===== src/rtl/i2c_tx_byte_reader_pkg.sv =====
// ---------------------------------------------------------------------------
// i2c_tx_byte_reader_pkg
// Shared I2C definitions for the TX path (FIFO, byte reader, master FSM):
//   - reader_state_e : state encoding of the TX byte reader
//   - DATA_SIZE_DEF  : default byte width
//   - COUNT_SIZE_DEF : default width of the acknowledged-byte counter
//   - bit_cnt_width(): width needed for a down-counter that holds 0..n
// ---------------------------------------------------------------------------
package i2c_tx_byte_reader_pkg;

    localparam int DATA_SIZE_DEF  = 8;
    localparam int COUNT_SIZE_DEF = 8;

    typedef enum logic [1:0] {
        ST_IDLE  = 2'd0,
        ST_SHIFT = 2'd1,
        ST_ACK   = 2'd2
    } reader_state_e;

    // The bit counter is loaded with the full byte width, so it must be able
    // to represent n itself, not just n-1.
    function automatic int bit_cnt_width(input int n);
        return (n < 2) ? 1 : $clog2(n + 1);
    endfunction

endpackage


===== src/rtl/i2c_tx_byte_reader_if.sv =====
// ---------------------------------------------------------------------------
// i2c_tx_byte_reader_if
// Bundles every non-clock/non-reset signal of the TX byte reader.
// Signal suffixes are from the reader's point of view (_i into the reader,
// _o out of it).
//   slave  modport : the byte reader itself
//   master modport : the surrounding FIFO / master FSM (or a testbench)
// ---------------------------------------------------------------------------
interface i2c_tx_byte_reader_if
    import i2c_tx_byte_reader_pkg::*;
#(
    parameter int DATA_SIZE  = DATA_SIZE_DEF,
    parameter int COUNT_SIZE = COUNT_SIZE_DEF
);
    // FIFO read side
    logic [DATA_SIZE-1:0]  fifo_data_i;
    logic                  fifo_empty_i;
    logic                  fifo_read_inc_o;
    // Master FSM handshake
    logic                  byte_req_i;
    logic                  bit_req_i;
    logic                  abort_i;
    logic                  ack_valid_i;
    logic                  ack_i;
    logic                  clear_count_i;
    // Reader outputs
    logic                  sda_bit_o;
    logic                  in_ack_slot_o;
    logic                  busy_o;
    logic                  done_o;
    logic                  nack_o;
    logic                  underrun_o;
    logic [COUNT_SIZE-1:0] byte_count_o;

    modport slave (
        input  fifo_data_i, fifo_empty_i,
        input  byte_req_i, bit_req_i, abort_i, ack_valid_i, ack_i, clear_count_i,
        output fifo_read_inc_o, sda_bit_o, in_ack_slot_o, busy_o,
        output done_o, nack_o, underrun_o, byte_count_o
    );

    modport master (
        output fifo_data_i, fifo_empty_i,
        output byte_req_i, bit_req_i, abort_i, ack_valid_i, ack_i, clear_count_i,
        input  fifo_read_inc_o, sda_bit_o, in_ack_slot_o, busy_o,
        input  done_o, nack_o, underrun_o, byte_count_o
    );

endinterface


===== src/rtl/i2c_shift_counter.sv =====
// ---------------------------------------------------------------------------
// i2c_shift_counter
// Loadable MSB-first shift register plus a bit down-counter.
//   clk_i   : clock
//   srst_i  : synchronous active-high reset (register and counter to 0)
//   load_i  : capture data_i and load the counter with DATA_SIZE
//   shift_i : shift left by one (zero fill) and decrement the counter
//   data_i  : parallel load data
//   msb_o   : current shift-register MSB (bit on the wire)
//   last_o  : exactly one bit remains to be consumed
// load_i has priority over shift_i.
// ---------------------------------------------------------------------------
module i2c_shift_counter #(
    parameter int DATA_SIZE = 8,
    parameter int CNT_W     = 4
) (
    input  logic                 clk_i,
    input  logic                 srst_i,
    input  logic                 load_i,
    input  logic                 shift_i,
    input  logic [DATA_SIZE-1:0] data_i,
    output logic                 msb_o,
    output logic                 last_o
);

    logic [DATA_SIZE-1:0] shreg_q;
    logic [DATA_SIZE-1:0] shreg_d;
    logic [CNT_W-1:0]     cnt_q;
    logic [CNT_W-1:0]     cnt_d;

    // Per-bit next value: parallel load, shift from the neighbour below, or hold.
    for (genvar gi = 0; gi < DATA_SIZE; gi++) begin : g_bit
        logic shift_in;
        if (gi == 0) begin : g_lsb
            assign shift_in = 1'b0;
        end else begin : g_upper
            assign shift_in = shreg_q[gi-1];
        end
        assign shreg_d[gi] = load_i  ? data_i[gi] :
                             shift_i ? shift_in   : shreg_q[gi];
    end

    always_comb begin
        cnt_d = cnt_q;
        if (load_i) begin
            cnt_d = CNT_W'(DATA_SIZE);
        end else if (shift_i && (cnt_q != '0)) begin
            cnt_d = cnt_q - CNT_W'(1);
        end
    end

    always_ff @(posedge clk_i) begin
        if (srst_i) begin
            shreg_q <= '0;
            cnt_q   <= '0;
        end else begin
            shreg_q <= shreg_d;
            cnt_q   <= cnt_d;
        end
    end

    assign msb_o  = shreg_q[DATA_SIZE-1];
    assign last_o = (cnt_q == CNT_W'(1));

endmodule


===== src/rtl/i2c_tx_byte_reader.sv =====
// ---------------------------------------------------------------------------
// i2c_tx_byte_reader
// Pulls one byte from the TX FIFO on request, serializes it MSB first on
// bit-timer strobes, then waits in the ACK slot for the sampled ACK/NACK.
// Counts ACKed bytes (saturating).
//   clock_i : clock, all logic on the rising edge
//   reset_i : synchronous active-high reset
//   bus     : i2c_tx_byte_reader_if.slave
//             FIFO   : fifo_data_i, fifo_empty_i -> fifo_read_inc_o
//             control: byte_req_i, bit_req_i, abort_i, ack_valid_i, ack_i,
//                      clear_count_i
//             status : sda_bit_o, in_ack_slot_o, busy_o (decoded from state)
//                      done_o, nack_o, underrun_o, byte_count_o (registered)
// ---------------------------------------------------------------------------
module i2c_tx_byte_reader
    import i2c_tx_byte_reader_pkg::*;
#(
    parameter int DATA_SIZE  = DATA_SIZE_DEF,
    parameter int COUNT_SIZE = COUNT_SIZE_DEF
) (
    input  logic                  clock_i,
    input  logic                  reset_i,
    i2c_tx_byte_reader_if.slave   bus
);

    localparam int BIT_CNT_W = bit_cnt_width(DATA_SIZE);

    reader_state_e          state_q;
    reader_state_e          state_d;
    logic                   read_inc_q;
    logic                   read_inc_d;
    logic                   done_q;
    logic                   done_d;
    logic                   nack_q;
    logic                   nack_d;
    logic                   underrun_q;
    logic                   underrun_d;
    logic [COUNT_SIZE-1:0]  byte_count_q;
    logic [COUNT_SIZE-1:0]  byte_count_d;

    logic                   sc_load;
    logic                   sc_shift;
    logic                   sc_msb;
    logic                   sc_last;

    i2c_shift_counter #(
        .DATA_SIZE (DATA_SIZE),
        .CNT_W     (BIT_CNT_W)
    ) u_shift_counter (
        .clk_i   (clock_i),
        .srst_i  (reset_i),
        .load_i  (sc_load),
        .shift_i (sc_shift),
        .data_i  (bus.fifo_data_i),
        .msb_o   (sc_msb),
        .last_o  (sc_last)
    );

    // Next-state and strobe decode. abort_i overrides every other event;
    // a byte already popped is simply dropped.
    always_comb begin
        state_d      = state_q;
        read_inc_d   = 1'b0;
        done_d       = 1'b0;
        nack_d       = 1'b0;
        underrun_d   = 1'b0;
        byte_count_d = byte_count_q;
        sc_load      = 1'b0;
        sc_shift     = 1'b0;

        if (bus.abort_i) begin
            state_d = ST_IDLE;
        end else begin
            unique case (state_q)
                ST_IDLE: begin
                    if (bus.byte_req_i) begin
                        if (!bus.fifo_empty_i) begin
                            sc_load    = 1'b1;
                            read_inc_d = 1'b1;
                            state_d    = ST_SHIFT;
                        end else begin
                            underrun_d = 1'b1;
                        end
                    end
                end
                ST_SHIFT: begin
                    if (bus.bit_req_i) begin
                        sc_shift = 1'b1;
                        if (sc_last) begin
                            state_d = ST_ACK;
                        end
                    end
                end
                ST_ACK: begin
                    if (bus.ack_valid_i) begin
                        done_d  = 1'b1;
                        state_d = ST_IDLE;
                        if (bus.ack_i) begin
                            nack_d = 1'b1;
                        end else if (byte_count_q != {COUNT_SIZE{1'b1}}) begin
                            byte_count_d = byte_count_q + COUNT_SIZE'(1);
                        end
                    end
                end
                default: begin
                    state_d = ST_IDLE;
                end
            endcase
        end

        // Clearing the counter wins over a same-cycle increment.
        if (bus.clear_count_i) begin
            byte_count_d = '0;
        end
    end

    always_ff @(posedge clock_i) begin
        if (reset_i) begin
            state_q      <= ST_IDLE;
            read_inc_q   <= 1'b0;
            done_q       <= 1'b0;
            nack_q       <= 1'b0;
            underrun_q   <= 1'b0;
            byte_count_q <= '0;
        end else begin
            state_q      <= state_d;
            read_inc_q   <= read_inc_d;
            done_q       <= done_d;
            nack_q       <= nack_d;
            underrun_q   <= underrun_d;
            byte_count_q <= byte_count_d;
        end
    end

    // SDA is released (1) everywhere except while shifting data bits.
    assign bus.sda_bit_o       = (state_q == ST_SHIFT) ? sc_msb : 1'b1;
    assign bus.in_ack_slot_o   = (state_q == ST_ACK);
    assign bus.busy_o          = (state_q != ST_IDLE);
    assign bus.fifo_read_inc_o = read_inc_q;
    assign bus.done_o          = done_q;
    assign bus.nack_o          = nack_q;
    assign bus.underrun_o      = underrun_q;
    assign bus.byte_count_o    = byte_count_q;

endmodule

===== src/flat_wrapper.sv =====
// flat-port wrapper written by rule: the top's interface ports become plain ports
module i2c_tx_byte_reader_flat import i2c_tx_byte_reader_pkg::*;
#(
    parameter int DATA_SIZE  = DATA_SIZE_DEF,
    parameter int COUNT_SIZE = COUNT_SIZE_DEF
)
  (clock_i, reset_i, bus_fifo_data_i, bus_fifo_empty_i, bus_byte_req_i, bus_bit_req_i, bus_abort_i, bus_ack_valid_i, bus_ack_i, bus_clear_count_i, bus_fifo_read_inc_o, bus_sda_bit_o, bus_in_ack_slot_o, bus_busy_o, bus_done_o, bus_nack_o, bus_underrun_o, bus_byte_count_o);
  i2c_tx_byte_reader_if #(.DATA_SIZE(DATA_SIZE), .COUNT_SIZE(COUNT_SIZE)) bus_i ();
  input  logic clock_i;
  input  logic reset_i;
  input wire logic [$bits(bus_i.fifo_data_i)-1:0] bus_fifo_data_i;
  input wire logic [$bits(bus_i.fifo_empty_i)-1:0] bus_fifo_empty_i;
  input wire logic [$bits(bus_i.byte_req_i)-1:0] bus_byte_req_i;
  input wire logic [$bits(bus_i.bit_req_i)-1:0] bus_bit_req_i;
  input wire logic [$bits(bus_i.abort_i)-1:0] bus_abort_i;
  input wire logic [$bits(bus_i.ack_valid_i)-1:0] bus_ack_valid_i;
  input wire logic [$bits(bus_i.ack_i)-1:0] bus_ack_i;
  input wire logic [$bits(bus_i.clear_count_i)-1:0] bus_clear_count_i;
  output wire logic [$bits(bus_i.fifo_read_inc_o)-1:0] bus_fifo_read_inc_o;
  output wire logic [$bits(bus_i.sda_bit_o)-1:0] bus_sda_bit_o;
  output wire logic [$bits(bus_i.in_ack_slot_o)-1:0] bus_in_ack_slot_o;
  output wire logic [$bits(bus_i.busy_o)-1:0] bus_busy_o;
  output wire logic [$bits(bus_i.done_o)-1:0] bus_done_o;
  output wire logic [$bits(bus_i.nack_o)-1:0] bus_nack_o;
  output wire logic [$bits(bus_i.underrun_o)-1:0] bus_underrun_o;
  output wire logic [$bits(bus_i.byte_count_o)-1:0] bus_byte_count_o;
  assign bus_i.fifo_data_i = bus_fifo_data_i;
  assign bus_i.fifo_empty_i = bus_fifo_empty_i;
  assign bus_i.byte_req_i = bus_byte_req_i;
  assign bus_i.bit_req_i = bus_bit_req_i;
  assign bus_i.abort_i = bus_abort_i;
  assign bus_i.ack_valid_i = bus_ack_valid_i;
  assign bus_i.ack_i = bus_ack_i;
  assign bus_i.clear_count_i = bus_clear_count_i;
  assign bus_fifo_read_inc_o = bus_i.fifo_read_inc_o;
  assign bus_sda_bit_o = bus_i.sda_bit_o;
  assign bus_in_ack_slot_o = bus_i.in_ack_slot_o;
  assign bus_busy_o = bus_i.busy_o;
  assign bus_done_o = bus_i.done_o;
  assign bus_nack_o = bus_i.nack_o;
  assign bus_underrun_o = bus_i.underrun_o;
  assign bus_byte_count_o = bus_i.byte_count_o;
  i2c_tx_byte_reader #(.DATA_SIZE(DATA_SIZE), .COUNT_SIZE(COUNT_SIZE)) u_core (.clock_i(clock_i), .reset_i(reset_i), .bus(bus_i));
endmodule

===== config.mk =====
export PLATFORM = ihp-sg13g2
export DESIGN_NAME = i2c_tx_byte_reader_flat
export DESIGN_NICKNAME = d
export VERILOG_FILES = /design/src/rtl/i2c_tx_byte_reader_pkg.sv /design/src/rtl/i2c_tx_byte_reader_if.sv /design/src/rtl/i2c_shift_counter.sv /design/src/rtl/i2c_tx_byte_reader.sv /design/src/flat_wrapper.sv
export SDC_FILE = /design/constraint.sdc
export NUM_CORES = 1
export LEC_CHECK = 0
export ABC_AREA = 0
export BUFFER_PORTS_ARGS = -buffer_cell sg13g2_buf_4
export CAP_MARGIN = 20
export CORE_ASPECT_RATIO = 0.9
export CORE_UTILIZATION = 45
export CTS_CLUSTER_SIZE = 6
export DETAILED_ROUTE_END_ITERATION = 8
export GPL_TIMING_DRIVEN = 0
export PLACE_DENSITY = 0.67
export SLEW_MARGIN = 10
export SYNTH_ARGS = -nofsm -noshare
export SYNTH_HDL_FRONTEND = slang
export SYNTH_SLANG_ARGS = --single-unit

===== constraint.sdc =====
create_clock -name clock_i -period 1.25 [get_ports clock_i]
set_input_delay 0.0625 -clock clock_i [delete_from_list [all_inputs] [get_ports clock_i]]
set_output_delay 0.0625 -clock clock_i [all_outputs]
set_load 0.02 [all_outputs]

## Word-level counts from Yosys, hierarchy flattened

Index checks and enable logic that the tools add are counted.

| word-level totals | value |
|---|---|
| output and inout port bits | 15 |
| logic and storage cells | 75 |
| register bits after elaboration | 26 |

| operators by class | value |
|---|---|
| reduce and logical (&&, ||, !) cells | 14 |
| add/subtract/negate cells | 2 |
| equal/unequal tests | 9 |
| bitwise gates (word level) | 6 |
| mux-type cells | 35 |

Operators with widths:

| kind | number |
|---|---|
| 2-to-1 mux 1 bit | 27 |
| 2-to-1 mux 2 bit | 5 |
| AND reduction 5 bit | 2 |
| adder 8 x 1 -> 8 bit, second input constant | 1 |
| 2-to-1 mux 4 bit | 2 |
| inequality test 2 bit, second input constant | 4 |
| inequality test 8 bit, second input constant | 1 |
| OR reduction 4 bit | 2 |
| NOT 1 bit | 6 |
| case mux 2 bit (3 select lines) | 1 |
| nonzero test 2 bit | 3 |
| OR reduction 2 bit | 3 |
| == test 4 x 1 -> 1 bit, second input constant | 1 |
| nonzero test 4 bit | 1 |
| subtractor 4 x 1 -> 4 bit, second input constant | 1 |
| OR reduction 3 bit | 1 |
| == test 2 x 1 -> 1 bit, second input constant | 1 |
| == test 2 bit, second input constant | 1 |
| logical NOT 2 bit | 1 |
| inequality test 2 x 1 -> 1 bit, second input constant | 1 |
| logical AND 1 bit | 1 |

## Longest topological paths before layout

Gate-level depths: netlist of run 1.

| logic depth | value |
|---|---|
| word-level depth | 6 |
| depth in mapped cells | 5 |
| gate-level depth less buffers | 5 |

## Modules after synthesis

Synthesis of run 1 repeated with hierarchy kept, for this count alone.

| unflattened totals | value |
|---|---|
| cells, all modules | 145 |
| area, all modules | 2482.0 um^2 |

Modules (own cells, without submodules):

| module | times used | seq. area each (um^2) | cells each | area each (um^2) |
|---|---|---|---|---|
| i2c_tx_byte_reader | 1 | 685.8 | 77 | 1271.9 |
| i2c_shift_counter | 1 | 587.9 | 68 | 1210.2 |

## Worst setup path before layout of run 1

No wires, ideal clock.

| timing path | value |
|---|---|
| kind | flip-flop to flip-flop |
| from | register u_core.byte_count_q[0] (netlist: u_core.bus.byte_count_o[0]) |
| to | register u_core.byte_count_q[6] (netlist: u_core.bus.byte_count_o[6]) |
| path slack | 0.239 ns |
| buffers on the path | 0 |
| library setup time | 0.124 ns |
| required time | 1.126 ns |
| arrival time | 0.886 ns |
| clock period less this slack | 1.011 ns |
| cell stages (with the launch flop) | 5 |
| cells stage by stage | dfrbpq_1 > nand4_1 > nor4_2 > and3_1 > nor3_1 |

| between the ends | value |
|---|---|
| longest elaborated chain between the ends | 2 |

Ends and longest elaborated chain:

| what | RTL line | source |
|---|---|---|
| start: declaration | i2c_tx_byte_reader.sv:38 | `logic [COUNT_SIZE-1:0] byte_count_q;` |
| start signal: assignment | i2c_tx_byte_reader.sv:131 | `byte_count_q <= byte_count_d;` |
| branches (longest 2 deep; another with adder 8 x 1 -> 8 bit) | - |  |

Several ways; the timed one is not identified.
A chain may end at the register's enable or synchronous reset.

## Worst setup path after layout of run 1

| timing path | value |
|---|---|
| from | register u_core.state_q[1] |
| to | register u_core.u_shift_counter.shreg_q[2] |

| between the ends | value |
|---|---|
| longest elaborated chain between the ends | 4 |

Ends and longest elaborated chain:

| what | RTL line | source |
|---|---|---|
| start: declaration | i2c_tx_byte_reader.sv:28 | `reader_state_e state_q;` |
| start signal: assignment | i2c_tx_byte_reader.sv:126 | `state_q <= state_d;` |
| == test 2 x 1 -> 1 bit or logical NOT 2 bit (tied branches) | i2c_tx_byte_reader.sv:74 | `unique case (state_q)` |
| 2-to-1 mux 1 bit | i2c_tx_byte_reader.sv:74 |  |
| 2-to-1 mux 1 bit | i2c_tx_byte_reader.sv:71 | `if (bus.abort_i) begin` |
| nonzero test 2 bit (no source line) or 2-to-1 mux 1 bit (tied branches) | - |  |
| end signal: assignment | i2c_shift_counter.sv:57 | `shreg_q <= shreg_d;` |
| end: declaration | i2c_shift_counter.sv:26 | `logic [DATA_SIZE-1:0] shreg_q;` |

Several ways; a longest one is shown, not always the timed one.

==> results of run 1 <==
==> stage by stage <==
| stage | cells | utilization [%] |
|---|---|---|
| after floorplan | 161 | - |
| after global placement | 192 | 61.11 |
| after detailed placement | 195 | 61.56 |
| after CTS | 202 | 63.28 |
| after global routing | 205 | 64.26 |
| final | 205 | 64.26 |
==> synthesized netlist by cell type (all sizes together) (2+ instances only) <==
cell type	n
a22oi	7
nor3	10
inv	4
nor2b	5
nand3	10
or3	2
and2	4
nand2	8
and4	3
a21oi	16
nor2	11
o21ai	5
or2	3
nand2b	5
nor4	3
dfrbpq	26
nand3b	2
buf	5
and3	3
==> cells by family after synthesis <==
kind of cell | after synthesis | share of synthesized area [%]
compound gates | 28 | 11.45
buf+inv | 9 | 2.494
simple gates | 71 | 30.40
other cells | 1 | 0.3118
flops | 26 | 54.72
xor+xnor | 1 | 0.6236
==> state kept, by name, summed over array words and instances (netlist names) <==
name                            cells
u_core.u_shift_counter.cnt_q        4
u_core.state_q                      2
u_core.bus.underrun_o               1
u_core.bus.nack_o                   1
u_core.bus.fifo_read_inc_o          1
u_core.bus.byte_count_o             8
u_core.u_shift_counter.shreg_q      8
u_core.bus.done_o                   1
==> worst max-delay path, cell delays in order (launching register included) <==
cell	delay [ps]
dfrbpq_1	240
nor2_1	150
inv_1	110
nor3_2	260
a22oi_1	130
a21oi_1	90
==> how the worst max path moves through the flow <==
| stage | from | to | cells past startpoint | slack [ps] |
|---|---|---|---|---|
| floorplan | u_core.bus.byte_count_o[0] | u_core.bus.byte_count_o[6] | 4 | 240 |
| global placement | u_core.state_q[1] | u_core.bus.byte_count_o[6] | 4 | 90 |
| detailed placement | u_core.state_q[1] | u_core.bus.byte_count_o[6] | 4 | 70 |
| CTS | u_core.state_q[1] | u_core.bus.byte_count_o[6] | 4 | 60 |
| global route | u_core.state_q[1] | u_core.u_shift_counter.shreg_q[6] | 5 | 4 |
| finish | u_core.state_q[1] | u_core.u_shift_counter.shreg_q[2] | 5 | 150 |
==> routing by layer <==
metal | up-vias | part of all wire, % | track usage [%]
Metal5 | - | 0 | 0
Metal4 | 0 | 1.0 | 0
Metal3 | 15 | 48 | 9.732
Metal2 | 502 | 51 | 12.41
Metal1 | 613 | - | -
==> area by class of cell <==
type                            count  area share [%]
Timing Repair Buffer               37           16.68
Tie cell                           26           6.064
Clock inverter                      2          0.3499
Sequential cell                    26           40.93
Buffer                              5           1.166
Inverter                            4          0.6997
Multi-Input combinational cell    100           31.78
Clock buffer                        5           2.332
==> power by group through the flow <==
stage / clock (uW) / sequential, uW / combinational, uW
6_report: 330 / 1140 / 91.0
3_5_place_dp: 0 / 1160 / 85.5
4_1_cts: 342 / 1140 / 85.8
2_1_floorplan: 0 / 1160 / 40.1
3_3_place_gp: 0 / 1160 / 82.4
5_1_grt: 380 / 1140 / 100
==> what timing repair did <==
| item | in CTS | in global routing |
|---|---|---|
| endpoints found under the setup margin | 0 | 2 |
| endpoints found under the hold margin | 0 | 2 |
| hold buffers | 0 | 2 |
| setup buffers | 0 | 1 |
| resized for setup | 0 | 0 |
==> results.py, run 1 <==
metrics = {
    "status": {
        "status": "completed",
    },
    "placement": {
        "hpwl_um": 3421,
        "numPortBuffers": 31,
        "place_congestion": 0.4738,
        "place_ws_ps": 72.60,
        "postPlaceCellArea_um2": 2981,
    },
    "grt": {
        "grt_max_degree": 9,
        "antenna_found_initial": 0,
        "track_usage_pct": 5.462,
        "grt_overflow": 0,
        "first_global_vias": 1153,
        "grt_pass1_wl_um": 6825,
    },
    "cells_and_area": {
        "syn_to_final_growth_pct": 33.67,
        "multi_input_area_um2": 988.9,
        "n_fill_cell": 259,
        "final_common_cell": "buf_4",
        "n_antenna_cell": 0,
        "final_nets": 222,
        "final_cell_mix": "buf_4 (37), dfrbpq_1 (26), tiehi (26)",
        "drive_above_1_share_pct": 20.49,
        "fin_area_um2": 3112,
        "regArea_um2": 1274,
    },
    "setup_path": {
        "reg2regPathDepth": 5,
        "path_class": "reg -> reg",
        "r2r_end": "u_core.u_shift_counter.shreg_q[2]",
        "worst-path-max-fanout": 8,
        "cp-end-kind": "flip-flop",
        "regToRegStartpoint": "u_core.state_q[1]",
        "start_kind": "flip-flop",
        "rrSetupSlack_ps": 150,
        "crit_arrival_ps": 1170,
        "cp.required_ps": 1320,
    },
    "floorplanning": {
        "start_util_pct": 48.07,
        "chipWidth_um": 110.8,
        "taps": 0,
        "num_rows": 17,
        "io_pins": 32,
        "die_y_um": 103.2,
        "fp.dieArea_um2": 11440,
        "core-area_um2": 4843,
    },
    "timing": {
        "finalHoldWorstSlack_ps": 31.36,
        "drv_fanout": 0,
        "clock.fmax_ghz": 0.9058,
        "post-route-period-util_pct": 88.32,
        "finalHoldViolations": 0,
        "finalSetupTns_ps": 0,
        "finClkSkew_ps": 1.241,
        "period_minus_slack_ps": 1104,
        "worstMarginPinSlew_ps": 276.5,
        "maxSlewViolCount": 0,
        "setup_viol": 0,
        "rsz0062_at_grt": "no",
        "max_slew_margin_pct": 88.97,
        "setup_slack_ps": 146.0,
    },
    "detailed_routing": {
        "viasPerCell": 5.512,
        "totalWireLength_um": 4256,
        "vias": 1130,
        "wl_per_cell_um": 20.76,
        "drtAntennaViolNets": 0,
        "firstDrtPassIters": 4,
        "wl_metal4_um": 44,
        "remaining_drc_errors": 0,
        "drt_iter0_markers": 40,
        "metal2_length_um": 2172,
        "dr_wl_metal3_um": 2039,
    },
    "power": {
        "seqPwrFrac_pct": 73.1,
        "power_frac_clock_pct": 21.1,
        "finalPower_uw": 1563,
        "netSwitchingPower_uw": 226.5,
        "ir_worst_vdd_mv": 3.268,
        "p_leak_uw": 0.1245,
        "swShare_pct": 14.49,
        "p_comb_share_pct": 5.8,
        "power.density_nw_per_um2": 502.1,
        "p_int_uw": 1336,
    },
    "job": {
        "maxCapViolations": 0,
    },
    "synth": {
        "ys_seq_area_share_pct": 54.72,
        "yosys.area.top_type": "dfrbpq_1",
        "syn_area_per_cell_um2": 17.12,
        "synth_area_um2": 2328,
        "ys_types": 25,
        "synthTopCellsByArea": "dfrbpq_1 (55%), a21oi_1 (6.2%), nand3_1 (3.9%), nor2_1 (3.4%), a22oi_1 (3.3%)",
        "synth_warnings": 1,
        "ys_seq_elements": 26,
        "synth_ff_type": "dfrbpq_1",
        "synth_top_area_share_pct": 54.72,
        "syn_inst": 136,
    },
    "clock_tree": {
        "cts_tree": "built",
        "clock_path_buffers": 2,
        "clk_latency_ps": 190,
        "path_clk_slew_ps": 50,
        "h-tree-depth": 2,
        "cts_made_buffers": 5,
        "cts.sink_count": 26,
        "cts_root_buf": "buf_4",
    },
    "worst_hold_path": {
        "min_path_cells": 2,
        "hold_path_end": "u_core.bus.underrun_o",
        "hp-start": "bus_fifo_empty_i",
        "hp-class": "in -> reg",
    },
}
Power figures use the tool's default switching activity.
==> run 2: changes to the inputs <==
Settings changed: BUFFER_PORTS_ARGS -buffer_cell sg13g2_buf_4 to not set, CORE_ASPECT_RATIO 0.9 to not set, CORE_UTILIZATION 45 to 60, DONT_BUFFER_PORTS set to 1, PLACE_DENSITY 0.67 to not set, PLACE_DENSITY_LB_ADDON set to 0.12.
==> run 2 against run 1 <==
Against the previous run:
- global-route usage up 1.3 points
- final area down 8.2%
- clock power down 21%
- count of clock-buffer cells in the layout unchanged
- sequential cell count unchanged
- die area down 17%
- hold slack better by 22 ps
- sequential share of layout area up 3.7 points
- sequential power about the same
- critical path depth down 1
- first-iteration DRC count rose to 2.6 times the previous value
- via count down 2.1%
- critical path type unchanged
- largest cell class unchanged
- largest power group unchanged
==> results.py, run 2 (synthesis gave the netlist of run 1 again) <==
metrics = {
    "status": {
        "status": "completed",
    },
    "clock_tree": {
        "cts.sink_count": 26,
        "path_clk_slew_ps": 80,
        "cts_made_buffers": 5,
        "clk_latency_ps": 210,
        "cts_root_buf": "buf_2",
        "h-tree-depth": 2,
        "clock_path_buffers": 2,
        "cts_tree": "built",
    },
    "detailed_routing": {
        "drtAntennaViolNets": 0,
        "totalWireLength_um": 4218,
        "viasPerCell": 5.914,
        "vias": 1106,
        "remaining_drc_errors": 0,
        "firstDrtPassIters": 4,
        "wl_per_cell_um": 22.56,
        "drt_iter0_markers": 102,
    },
    "grt": {
        "grt_overflow": 0,
        "antenna_found_initial": 0,
        "grt_pass1_wl_um": 7012,
        "grt_max_degree": 9,
        "first_global_vias": 1139,
        "track_usage_pct": 6.799,
    },
    "timing": {
        "finClkSkew_ps": 15.89,
        "clock.fmax_ghz": 0.8711,
        "finalHoldWorstSlack_ps": 53.41,
        "period_minus_slack_ps": 1148,
        "worstMarginPinSlew_ps": 324.8,
        "finalHoldViolations": 0,
        "drv_fanout": 0,
        "maxSlewViolCount": 0,
        "rsz0062_at_grt": "no",
        "setup_viol": 0,
        "max_slew_margin_pct": 87.05,
        "finalSetupTns_ps": 0,
        "post-route-period-util_pct": 91.84,
    },
    "cells_and_area": {
        "n_antenna_cell": 0,
        "syn_to_final_growth_pct": 22.68,
        "final_nets": 204,
        "fin_area_um2": 2856,
        "drive_above_1_share_pct": 5.882,
        "postLayoutCoreUtil_pct": 76.26,
        "final_cell_mix": "dfrbpq_1 (26), tiehi (26), a21oi_1 (16)",
        "stdcell_count": 187,
    },
    "power": {
        "swShare_pct": 14.92,
        "p_comb_share_pct": 5.6,
        "ir_worst_vdd_mv": 3.572,
        "power_frac_clock_pct": 17.6,
        "p_leak_uw": 0.07128,
        "p_int_uw": 1256,
        "seqPwrFrac_pct": 76.8,
        "power.density_nw_per_um2": 516.9,
        "netSwitchingPower_uw": 220.3,
    },
    "worst_hold_path": {
        "hold_path_end": "u_core.bus.fifo_read_inc_o",
        "hp-start": "bus_byte_req_i",
        "hp-class": "in -> reg",
        "min_path_cells": 3,
    },
    "floorplanning": {
        "core-area_um2": 3745,
        "chipWidth_um": 97.29,
        "num_rows": 16,
        "die_y_um": 97.29,
        "io_pins": 32,
        "taps": 0,
        "fp.dieArea_um2": 9464,
        "start_util_pct": 62.16,
    },
    "setup_path": {
        "path_class": "reg -> reg",
        "start_kind": "flip-flop",
        "r2r_end": "u_core.bus.byte_count_o[6]",
        "rrSetupSlack_ps": 100,
        "reg2regPathDepth": 4,
        "worst-path-max-fanout": 6,
        "regToRegStartpoint": "u_core.bus.byte_count_o[0]",
        "crit_arrival_ps": 1240,
        "cp.required_ps": 1350,
        "cp-end-kind": "flip-flop",
    },
    "placement": {
        "dp_cells": 164,
        "place_congestion": 0.4900,
        "postPlaceCellArea_um2": 2531,
        "numPortBuffers": 0,
        "hpwl_um": 3083,
    },
    "job": {
        "maxCapViolations": 0,
    },
}
==> run 2: cell types whose count changed in the layout (fill, tap and decap cells not counted) <==
cell | before | now
dlygate4sd3_1 | 2 | 15
buf_4 | 37 | 0
buf_8 | 0 | 1
buf_2 | 0 | 5
==> run 2: through the flow <==
step	total power, uW	setup slack (ps)
finish	1476	102.0
floorplan	1197	239.4
detailed placement	1208	83.95
global route	1528	6.990
global placement	1205	128.0
CTS	1476	68.40
==> run 2: area by class of cell <==
cell class              instances  area, um^2
fillers                       165       889.1
plain buffers                   5       36.29
multi-input cells             100       988.9
flip-flops and latches         26        1274
inverters                       4       21.77
tie cells                      26       188.7
clock inverters                 2       10.89
repair buffers                 19       290.3
clock buffers                   5       45.36
==> run 2: timing repair <==
action,4_1_cts,5_1_grt
setup buffers,0,1
resized for setup,0,0
hold buffers,14,1
hold endpoints to repair,12,1
endpoints found under the setup margin,0,9
==> run 2: routing by layer <==
metal,track usage [%],vias to the layer above,wire (um)
Metal1,-,576,-
Metal2,19.32,498,2503
Metal3,9.254,30,1606
Metal4,0,2,100
Metal5,0,-,8
==> run 2: power by group through the flow <==
stage | sequential, uW | clock (uW) | combinational, uW
detailed placement | 1160 | 0 | 48.9
floorplan | 1160 | 0 | 40.1
finish | 1130 | 260 | 82.6
CTS | 1130 | 267 | 75.5
global placement | 1160 | 0 | 46.8
global route | 1130 | 307 | 91.7
==> run 2: worst max-delay path: stages (launching register included) <==
cell	delay, ps
dfrbpq_1	310
nand4_1	310
nor4_2	220
and3_1	170
nor3_1	30
==> run 2: worst max-delay path by stage <==
stage | startpoint | to | slack, ps | cells past startpoint
after detailed placement | u_core.state_q[1] | u_core.u_shift_counter.shreg_q[3] | 80 | 5
final | u_core.bus.byte_count_o[0] | u_core.bus.byte_count_o[6] | 100 | 4
after global placement | u_core.state_q[1] | u_core.u_shift_counter.shreg_q[2] | 130 | 5
after floorplan | u_core.bus.byte_count_o[0] | u_core.bus.byte_count_o[6] | 240 | 4
after CTS | u_core.state_q[0] | u_core.u_shift_counter.shreg_q[3] | 70 | 5
after global routing | u_core.bus.byte_count_o[1] | u_core.bus.byte_count_o[6] | 7 | 4
==> run 3: changes to the inputs <==
Settings changed: CORE_AREA set to 18 18 81 84, CORE_UTILIZATION 60 to not set, CTS_BUF_LIST set to sg13g2_buf_4, DIE_AREA set to 0 0 99 102.
==> run 3 against run 2 <==
Against the previous run:
- critical path depth unchanged
- hold slack worse by 38 ps
- global-route usage shrank 0.89 points
- largest power group unchanged
- clock power rose by 24%
- utilization decreased by 6.8 points
- critical endpoint unchanged
- register-to-register slack better by 20 ps
- sequential power barely moved
- worst setup slack gained 20 ps
- via count fell by 2.8%
==> results.py, run 3 (synthesis gave the netlist of run 1 again) <==
metrics = {
    "setup_path": {
        "path_class": "reg -> reg",
        "start_kind": "flip-flop",
        "slowest_delay_ps": 320,
        "crit_path_top_delay_cell": "nand3b_1",
        "crit_arrival_ps": 1200,
        "path_cells": "nand3b_1 > nor4_2 > and3_1 > nor3_1",
        "worst-path-max-fanout": 7,
        "cp.required_ps": 1320,
        "cp-end-kind": "flip-flop",
    },
    "floorplanning": {
        "num_rows": 17,
        "fp.dieArea_um2": 10100,
        "die_y_um": 102,
        "io_pins": 32,
        "chipWidth_um": 99,
        "taps": 0,
        "start_util_pct": 58.05,
        "core-area_um2": 4010,
    },
    "detailed_routing": {
        "metal2_length_um": 2441,
        "vias": 1075,
        "drt_iter0_markers": 68,
        "routed.top_layer": "Metal4",
        "dr_wl_metal3_um": 1438,
        "wl_metal4_um": 200,
        "drtAntennaViolNets": 0,
        "remaining_drc_errors": 0,
        "wl_per_cell_um": 22.54,
        "viasPerCell": 5.939,
        "totalWireLength_um": 4080,
        "firstDrtPassIters": 4,
    },
    "clock_tree": {
        "h-tree-depth": 2,
        "path_clk_slew_ps": 50,
        "clock_path_buffers": 2,
        "cts_tree": "built",
        "clk_latency_ps": 190,
        "cts.sink_count": 26,
        "cts_root_buf": "buf_4",
        "cts_made_buffers": 5,
        "ctsResizeCount": 0,
    },
    "timing": {
        "finalHoldViolations": 0,
        "drv_fanout": 0,
        "rsz0062_at_grt": "no",
        "period_minus_slack_ps": 1128,
        "worstMarginPinSlew_ps": 316.2,
        "maxSlewViolCount": 0,
        "finClkSkew_ps": 7.160,
        "finalSetupTns_ps": 0,
        "setup_slack_ps": 122.3,
        "setup_viol": 0,
        "clock.fmax_ghz": 0.8867,
        "post-route-period-util_pct": 90.22,
        "max_slew_margin_pct": 87.39,
    },
    "placement": {
        "hpwl_um": 3117,
        "numPortBuffers": 0,
        "place_congestion": 0.4701,
        "place_ws_ps": 109.5,
    },
    "power": {
        "ir_worst_vdd_mv": 3.832,
        "p_leak_uw": 0.08814,
        "power.density_nw_per_um2": 551.2,
    },
    "cells_and_area": {
        "drive_above_1_share_pct": 6.630,
        "n_fill_cell": 192,
        "final_cell_mix": "dfrbpq_1 (26), tiehi (26), a21oi_1 (16)",
        "n_antenna_cell": 0,
        "final_nets": 198,
        "syn_to_final_growth_pct": 19.56,
    },
    "grt": {
        "track_usage_pct": 5.914,
        "antenna_found_initial": 0,
        "grt_pass1_wl_um": 6516,
        "grt_max_degree": 9,
        "first_global_vias": 1053,
        "grt_overflow": 0,
    },
    "worst_hold_path": {
        "hp-class": "in -> reg",
    },
    "status": {
        "status": "completed",
    },
    "job": {
        "maxCapViolations": 0,
    },
}
## run 3: changes by cell type in the layout (fill, tap and decap cells not counted), sizes merged
cell,previous run,this run
dlygate4sd3,15,8
buf,14,15
## run 3: metal layers
layer | GRT usage (%) | vias to the layer above
Metal4 | 0.2351 | 0
Metal2 | 16.78 | 467
Metal5 | 0 | -
Metal1 | - | 571
Metal3 | 7.618 | 37
## run 3: layout make-up
class                      instances  area (um^2)  share of cell area (%)
tie                               26        188.7                   6.780
clock buffer                       5        72.58                   2.608
sequential                        26         1274                   45.76
timing repair buffer              13        190.5                   6.845
multi-input combinational        100        988.9                   35.53
clock inverter                     2        10.89                  0.3911
inverter                           4        21.77                  0.7823
buffer                             5        36.29                   1.304
## run 3: through the flow
step | cells | hold slack, ps | utilization (%) | total power (uW) | instance area [um^2]
floorplan | 161 | 149.0 | - | 1197 | 2509
global placement | 161 | 152.3 | 62.58 | 1206 | 2509
detailed placement | 164 | 150.4 | 63.12 | 1208 | 2531
CTS | 177 | 8.742 | 67.65 | 1536 | 2713
global route | 181 | 9.824 | 69.41 | 1590 | 2783
finish | 181 | 15.55 | 69.41 | 1534 | 2783
## run 3: path summary, 6_finish.rpt
kind	depth (start not counted)	startpoint	to	slack, ps
hold reg to reg	2	u_core.u_shift_counter.shreg_q[4]	u_core.u_shift_counter.shreg_q[4]	310
setup reg to reg	4	u_core.state_q[1]	u_core.bus.byte_count_o[6]	120
setup / recovery	4	u_core.state_q[1]	u_core.bus.byte_count_o[6]	120
hold / removal	2	bus_abort_i	u_core.state_q[1]	20
## run 3: power by group
group / internal [uW] / switching [uW]
Combinational: 31.3 / 37.0
Clock: 153 / 170
Sequential: 1140 / 5.92
Total: 1320 / 213
## run 3: what timing repair did
item                                    in CTS  in global routing
hold buffers                                 6                  2
setup buffers                                0                  2
endpoints found under the setup margin       0                  8
endpoints found under the hold margin        4                  2
## run 3: worst max-delay path, delay by kind of cell (launching register included)
kind | cells | cell delay (ps)
flops | 1 | 260
simple gates | 4 | 750
